<file path="src/rtl/alu_arbiter.sv">
// alu_arbiter: two requesters share one external combinational ALU through round-robin arbitration.
// Latency: accept -> response after 2 cycles for a legal op, 1 cycle for an illegal op. At best one op per 3 cycles.
// Backpressure: req*_ready stays low while an op is in flight. The response is held until the owner asserts rsp_ready.
module alu_arbiter #(
    parameter int WIDTH = 32
) (
    input  logic             clk,
    input  logic             rst_n,
    input  logic             req0_valid,
    output logic             req0_ready,
    input  logic [3:0]       req0_op,
    input  logic [WIDTH-1:0] req0_a,
    input  logic [WIDTH-1:0] req0_b,
    input  logic             req1_valid,
    output logic             req1_ready,
    input  logic [3:0]       req1_op,
    input  logic [WIDTH-1:0] req1_a,
    input  logic [WIDTH-1:0] req1_b,
    output logic             rsp0_valid,
    input  logic             rsp0_ready,
    output logic             rsp1_valid,
    input  logic             rsp1_ready,
    output logic [WIDTH-1:0] rsp_result,
    output logic             rsp_err,
    output logic [3:0]       alu_ctrl,
    output logic [WIDTH-1:0] alu_a,
    output logic [WIDTH-1:0] alu_b,
    input  logic [WIDTH-1:0] alu_result,
    output logic             busy
);

    typedef enum logic [1:0] {
        IDLE = 2'd0,
        EXEC = 2'd1,
        RESP = 2'd2
    } state_t;

    state_t           state_q, state_d;
    logic             prio_q;     // requester that wins when both are valid
    logic             owner_q;    // requester the in-flight op belongs to
    logic [3:0]       op_q;
    logic [WIDTH-1:0] a_q, b_q, result_q;
    logic             err_q;

    logic             winner;
    logic             accept;
    logic             sel_legal;
    logic [3:0]       sel_op;
    logic [WIDTH-1:0] sel_a, sel_b;

    // Pick the winner: a lone requester always wins, and a tie goes to the pointer.
    always_comb begin
        winner = 1'b0;
        if (req0_valid && req1_valid) begin
            winner = prio_q;
        end else if (req1_valid) begin
            winner = 1'b1;
        end
    end

    assign sel_op = winner ? req1_op : req0_op;
    assign sel_a  = winner ? req1_a  : req0_a;
    assign sel_b  = winner ? req1_b  : req0_b;

    // Decode the winner's op code against the set of ops the ALU supports.
    always_comb begin
        case (sel_op)
            4'b0000, 4'b0001, 4'b0010,
            4'b0110, 4'b0111, 4'b1100: sel_legal = 1'b1;
            default:                   sel_legal = 1'b0;
        endcase
    end

    // Hold the state register; reset drops any in-flight op.
    always_ff @(posedge clk or negedge rst_n) begin
        if (!rst_n) begin
            state_q <= IDLE;
        end else begin
            state_q <= state_d;
        end
    end

    // Compute the next state and the handshake outputs. Accept is masked while reset is held.
    always_comb begin
        state_d    = state_q;
        accept     = 1'b0;
        rsp0_valid = 1'b0;
        rsp1_valid = 1'b0;
        case (state_q)
            IDLE: begin
                accept = rst_n && (req0_valid || req1_valid);
                if (accept) begin
                    state_d = sel_legal ? EXEC : RESP;
                end
            end
            EXEC: begin
                state_d = RESP;
            end
            RESP: begin
                rsp0_valid = !owner_q;
                rsp1_valid = owner_q;
                if (owner_q ? rsp1_ready : rsp0_ready) begin
                    state_d = IDLE;
                end
            end
            default: begin
                state_d = IDLE;
            end
        endcase
    end

    // Capture the accepted op and advance the pointer. Latch the ALU output at the end of EXEC.
    always_ff @(posedge clk or negedge rst_n) begin
        if (!rst_n) begin
            prio_q   <= 1'b0;
            owner_q  <= 1'b0;
            op_q     <= '0;
            a_q      <= '0;
            b_q      <= '0;
            result_q <= '0;
            err_q    <= 1'b0;
        end else if (accept) begin
            prio_q   <= ~winner;
            owner_q  <= winner;
            op_q     <= sel_op;
            a_q      <= sel_a;
            b_q      <= sel_b;
            result_q <= '0;
            err_q    <= ~sel_legal;
        end else if (state_q == EXEC) begin
            result_q <= alu_result;
            err_q    <= 1'b0;
        end
    end

    assign req0_ready = accept && !winner;
    assign req1_ready = accept && winner;
    assign rsp_result = result_q;
    assign rsp_err    = err_q;
    assign alu_ctrl   = op_q;
    assign alu_a      = a_q;
    assign alu_b      = b_q;
    assign busy       = (state_q != IDLE);

endmodule

</file>
<file path="config.mk">
export PLATFORM = ihp-sg13g2
export DESIGN_NAME = alu_arbiter
export DESIGN_NICKNAME = d
export VERILOG_FILES = /design/src/rtl/alu_arbiter.sv
export SDC_FILE = /design/constraint.sdc
export NUM_CORES = 1
export LEC_CHECK = 0
export ABC_AREA = 0
export BUFFER_PORTS_ARGS = -buffer_cell sg13g2_buf_2
export CAP_MARGIN = 20
export CORE_MARGIN = 24
export CORE_UTILIZATION = 45
export CTS_CLUSTER_DIAMETER = 30
export CTS_CLUSTER_SIZE = 8
export DETAILED_ROUTE_END_ITERATION = 12
export PLACE_DENSITY = 0.78
export SLEW_MARGIN = 30
export SYNTH_ARGS = -nofsm -noshare
export SYNTH_HDL_FRONTEND = slang
export SYNTH_SLANG_ARGS = --single-unit
</file>
<file path="constraint.sdc">
create_clock -name clk -period 1 [get_ports clk]
set_input_delay 0.1 -clock clk [delete_from_list [all_inputs] [get_ports clk]]
set_output_delay 0.1 -clock clk [all_outputs]
set_load 0.02 [all_outputs]
</file>
==> flow_summary.toml, run 1 <==
[place]
post-dp-hpwl_mm = 20.43
gp_congestion = 0.6234
portBuffers = 279
post-place-ws_ns = -0.03636

[route]
vias_per_cell = 5.540
first_pass_iters = 4
totalWireLength_mm = 25.60
vias = 4133
drt_iter0_drc = 271
wl_per_cell_um = 34.32
ant_nets = 0
post-route-drc-count = 0

[setup_path]
critPathBufInv = 3
path_cells = "or2_1, nor2_2, buf_8, buf_16, and2_2, buf_8"
required_ns = 0.90
slowest_delay_ns = 0.17
crit_path_top_delay_cell = "dfrbpq_1"
path_delay_family = "simple AND/OR/NAND/NOR gates"
path_class = "reg2out"
critPathMaxFanout = 2
crit_path_end_kind = "primary output"
path_common_cell = "buf_8"
crit_path_start_kind = "register"
crit_arrival_ns = 1.01

[pwr]
p_per_area_mw_per_mm2 = 1371
ir_worst_vdd_uv = 11500
p_int_mw = 13.85
swShare_pct = 25.62
p_leak_nw = 545.9
seqPwrFrac_pct = 47.7
pwr-share-comb_pct = 32.7
p_switching_mw = 4.773
pwr-share-clk_pct = 19.7
finalPower_mw = 18.63

[floorplan]
die_area_mm2 = 0.03639
start_util_pct = 45.99
core-area_mm2 = 0.01994
fp.dieH_um = 190.8
io-pin-count = 280
die_w_um = 190.8
placementRows = 37
tap_cells = 0

[yosys]
syn-cell-area_mm2 = 0.009170
ys_seq_area_share_pct = 56.10
synth_nets = 541
synth_warnings = 1
ys_types = 24
ys_ff_latch = 105
syn_inst = 367
syn_avg_cell_area_um2 = 24.99

[clock_tree]
cts_buffers = 17
clockRootBuffer = "buf_8"
clk_latency_ns = 0.30
clockBufferDepth = 2
cts_tree = "done"
cts_sinks = 105
cts_max_level = 4
path_clk_slew_ns = 0.03

[cells_and_area]
layout.nets = 915
areaGrowthSynthToFinish_pct = 48.18
drive_above_1_share_pct = 46.65
mostFrequentLayoutCells = "buf_2 (285), mux2_1 (133), dfrbpq_1 (105), inv_1 (43), a22oi_1 (34)"
diodes = 0
filler_cell_count = 853
mostFrequentLayoutCell = "buf_2"

[global_route]
antenna_found_initial = 0
grt_pass1_vias = 4513
grt-ovfl-total = 0
grt_pass1_wl_mm = 35.87
grt_max_degree = 17
grt_use_total_pct = 9.030

[sta]
grt_setup_unrepaired = "yes"
tightest_slew_ns = 0.2339
setup_violations = 70
slew_violations = 0
clock_skew_ns = 0.01643
postLayoutSetupSlackWorst_ns = -0.1109
finalCriticalPeriod_ns = 1.111
finalHoldViolations = 0
max-slew-margin-rel_pct = 90.67
drv_fanout = 1
fmax_ghz = 0.9001
fin_crit_sh_pct = 111.1

[outcome]
failed_checks = "max-fanout violations, negative setup slack"
status = "complete, but fails checks"

[min_path]
hp-class = "in2reg"

[run]
cap_violations = 0
final timing paths:
check / from / endpoint / cells past startpoint / slack [ns]
min in group asynchronous: rst_n / rsp_result[4] / 2 / 0.09
worst min register to register: rsp_result[23] / rsp_result[23] / 2 / 0.30
worst max register to register: state_q[0] / alu_a[21] / 8 / -0.08
worst max-delay path: state_q[0] / req1_ready / 6 / -0.11
max in group asynchronous: rst_n / alu_a[31] / 5 / 0.43
worst min-delay path: alu_result[16] / rsp_result[16] / 3 / 0.01
cell families after synthesis:
| family | Yosys count | share of synthesized area, % |
|---|---|---|
| muxes | 135 | 26.75 |
| DFF | 105 | 56.10 |
| buffers and inverters | 60 | 9.499 |
| AOI/OAI and AO/OA | 45 | 5.289 |
| and+or+nand+nor | 20 | 2.038 |
| xor gates and xnor gates | 2 | 0.3166 |
registers in the layout (all words and copies together), names as in the netlist:
name,flops
rsp_result,32
state_q,2
alu_ctrl,4
owner_q,1
alu_b,32
rsp_err,1
prio_q,1
alu_a,32
per-stage QoR:
stage | instances | TNS, ns | hold slack, ns | utilization (%) | instance area, µm²
after CTS | 740 | -4.327 | 0.001016 | 67.21 | 13400
final | 746 | -3.709 | 0.01211 | 68.15 | 13590
after detailed placement | 681 | -0.5204 | 0.2911 | 59.82 | 11930
after floorplan | 367 | 0 | 0.1970 | - | 9170
after global routing | 746 | -7.108 | 0.0008457 | 68.15 | 13590
after global placement | 681 | 0 | 0.2741 | 59.82 | 11930
power groups by stage:
stage          registers, mW  clock network (mW)  logic [mW]
3_5_place_dp            8.91                   0        5.66
6_report                8.88                3.66        6.09
5_1_grt                 9.02                3.87        6.45
2_1_floorplan           9.79                   0        2.34
3_3_place_gp            8.84                   0        5.58
4_1_cts                 8.88                3.72        5.98
metal layers:
layer	track usage, %	routed length (µm)	up-vias	share of wire, %
Metal1	-	-	2135	-
Metal2	22.93	14180	1918	55
Metal3	14.10	10980	78	43
Metal4	0.06136	434	2	1.7
Metal5	0	7	-	0.027
synth_stat cells:
master | count | share of area [%]
mux2_1 | 133 | 26
dfrbpq_1 | 105 | 56
inv_1 | 36 | 2.1
a22oi_1 | 34 | 4.0
buf_8 | 12 | 3.1
buf_16 | 8 | 4.0
buf_1 | 4 | 0.32
nor2b_1 | 4 | 0.40
o21ai_1 | 4 | 0.40
a21o_1 | 3 | 0.42
a21oi_1 | 3 | 0.30
and2_1 | 3 | 0.30
nor2_1 | 3 | 0.24
or2_1 | 3 | 0.30
mux2_2 | 2 | 0.44
xnor2_1 | 2 | 0.32
a221oi_1 | 1 | 0.16
and2_2 | 1 | 0.12
nand2_1 | 1 | 0.079
nand2b_1 | 1 | 0.099
nand2b_2 | 1 | 0.16
nand3b_1 | 1 | 0.14
nor2_2 | 1 | 0.12
nor3_1 | 1 | 0.099
worst reg2reg max path: cells and delay by family, from the launching register on:
family	cells	stage delay [ns]
buf+inv	5	0.43
flops	1	0.17
mux	1	0.16
simple gates	2	0.21
timing repair:
item / 4_1_cts / 5_1_grt
pin swaps: 3 / 0
hold buffers: 21 / 5
gates resized for setup: 22 / 10
endpoints found under the setup margin: 54 / 76
setup buffers: 14 / 1
endpoints found under the hold margin: 21 / 5
area by class of cell:
| class | instances | area [µm²] | share of cell area [%] |
|---|---|---|---|
| clock buffer | 17 | 749.3 | 5.515 |
| sequential | 105 | 5144 | 37.86 |
| multi-input combinational | 202 | 3170 | 23.33 |
| timing repair buffer | 379 | 4291 | 31.58 |
| inverter | 36 | 196.0 | 1.442 |
| clock inverter | 7 | 38.10 | 0.2804 |
(Power assumes the default switching activity.)
==> run 2: changes to the inputs <==
- REMOVE_ABC_BUFFERS: unset -> 1
- clock period: 1 -> 1.4 ns (I/O delays scaled with it)
==> flow_summary.toml, run 2 (same netlist as run 1, synthesis figures left out) <==
[cells_and_area]
seq_area_mm2 = 0.005144
mostFrequentLayoutCell = "buf_2"
areaGrowthSynthToFinish_pct = 34.19
mostFrequentLayoutCells = "buf_2 (289), mux2_1 (133), dfrbpq_1 (105), inv_1 (43), buf_1 (37)"
filler_cell_count = 957
layout.nets = 868
drive_above_1_share_pct = 45.35
multi_input_area_mm2 = 0.003155
instances_no_fill = 699
diodes = 0

[clock_tree]
clockRootBuffer = "buf_8"
clockBufferDepth = 2
clk_latency_ns = 0.29
cts_tree = "done"
path_clk_slew_ns = 0.03
cts_buffers = 17
cts_max_level = 4
hold_buffers = 0
cts_sinks = 105

[route]
vias_per_cell = 5.562
drt_iter0_drc = 176
ant_nets = 0
totalWireLength_mm = 24.04
post-route-drc-count = 0
wl_per_cell_um = 34.39
first_pass_iters = 4
vias = 3888

[floorplan]
die_w_um = 190.8
start_util_pct = 45.99
fp.dieH_um = 190.8
die_area_mm2 = 0.03639
placementRows = 37
io-pin-count = 280
tap_cells = 0
core-area_mm2 = 0.01994

[place]
gp_congestion = 0.6294
post-place-ws_ns = 0.1918
portBuffers = 279
post-dp-hpwl_mm = 20.27
numPlacedInstances = 674

[outcome]
status = "complete, but fails checks"
failed_checks = "max-fanout violations"

[pwr]
p_per_area_mw_per_mm2 = 1035
finalPower_mw = 12.73
ir_worst_vdd_uv = 13470
p_leak_nw = 586.9

[setup_path]
crit_arrival_ns = 1.14
path_class = "reg2out"
required_ns = 1.26
crit_path_start_kind = "register"
path_common_cell = "buf_2"
crit_path_top_delay_cell = "dfrbpq_1"
critPathMaxFanout = 6
path_cells = "nand2b_2, and2_2, buf_8, buf_2, and2_1, buf_2"
crit_path_end_kind = "primary output"
slowest_delay_ns = 0.18

[sta]
slew_violations = 0
max-slew-margin-rel_pct = 90.40
postLayoutSetupSlackWorst_ns = 0.1222
finalCriticalPeriod_ns = 1.278
tns_ns = 0
drv_fanout = 1
finalHoldViolations = 0
fin_crit_sh_pct = 91.27
grt_setup_unrepaired = "no"
setup_violations = 0
tightest_slew_ns = 0.2408
clock_skew_ns = 0.003750
fmax_ghz = 0.7826

[global_route]
antenna_found_initial = 0
grt_pass1_wl_mm = 34.33
grt_pass1_vias = 4338
grt_use_total_pct = 8.656
grt-ovfl-total = 0
grt_max_degree = 17

[min_path]
hp-class = "in2reg"

[run]
cap_violations = 0
-- run 2: worst max-delay path, delay by kind of cell (launching register included) --
family                 cells  cell delay (ns)
and+or+nand+nor            3             0.34
DFF                        1             0.18
buffers and inverters      3             0.32
-- run 2: timing repair --
item                                    4_1_cts  5_1_grt
pin swaps                                     0        1
setup buffers                                 0        1
resized for setup                             1        0
gates cloned                                  0        0
endpoints found under the setup margin        1        1
-- run 2: worst paths after layout --
kind                                  end  slack, ns  cells after the start      startpoint
setup / recovery               req1_ready       0.12                      6          prio_q
min in group asynchronous        alu_a[6]       0.07                      1           rst_n
max in group asynchronous        alu_a[9]       0.51                      4           rst_n
hold / removal             rsp_result[19]       0.05                      3  alu_result[19]
hold reg to reg                   rsp_err       0.29                      2         rsp_err
setup reg to reg                alu_b[13]       0.14                      7          prio_q
-- run 2: per-layer routing --
metal / up-vias / wire (µm) / share of wire (%) / track usage (%)
Metal5: - / 42 / 0.17 / 0
Metal4: 6 / 271 / 1.1 / 0
Metal3: 61 / 11750 / 49 / 15.03
Metal2: 1782 / 11970 / 50 / 20.09
Metal1: 2039 / - / - / -
-- run 2: power by group --
part           internal, mW  total [mW]  switching, mW
combinational          1.84        3.80           1.96
clock                  1.72        2.59          0.862
sequential             5.87        6.34          0.470
total                  9.44        12.7           3.29
-- run 2: final cells by class --
| class | instances | area share, % |
|---|---|---|
| Sequential cell | 105 | 41.80 |
| Multi-Input combinational cell | 202 | 25.64 |
| Timing Repair Buffer | 332 | 24.56 |
| Clock buffer | 17 | 6.090 |
| Inverter | 36 | 1.592 |
| Clock inverter | 7 | 0.3096 |
-- run 2: stage by stage --
stage,util (%),hold slack (ns),instance area (µm²)
after floorplan,-,0.2370,8495
after global placement,57.72,0.2737,11510
after detailed placement,57.72,0.2824,11510
after CTS,61.68,0.02378,12300
after global routing,61.72,0.02573,12310
final,61.72,0.04690,12310
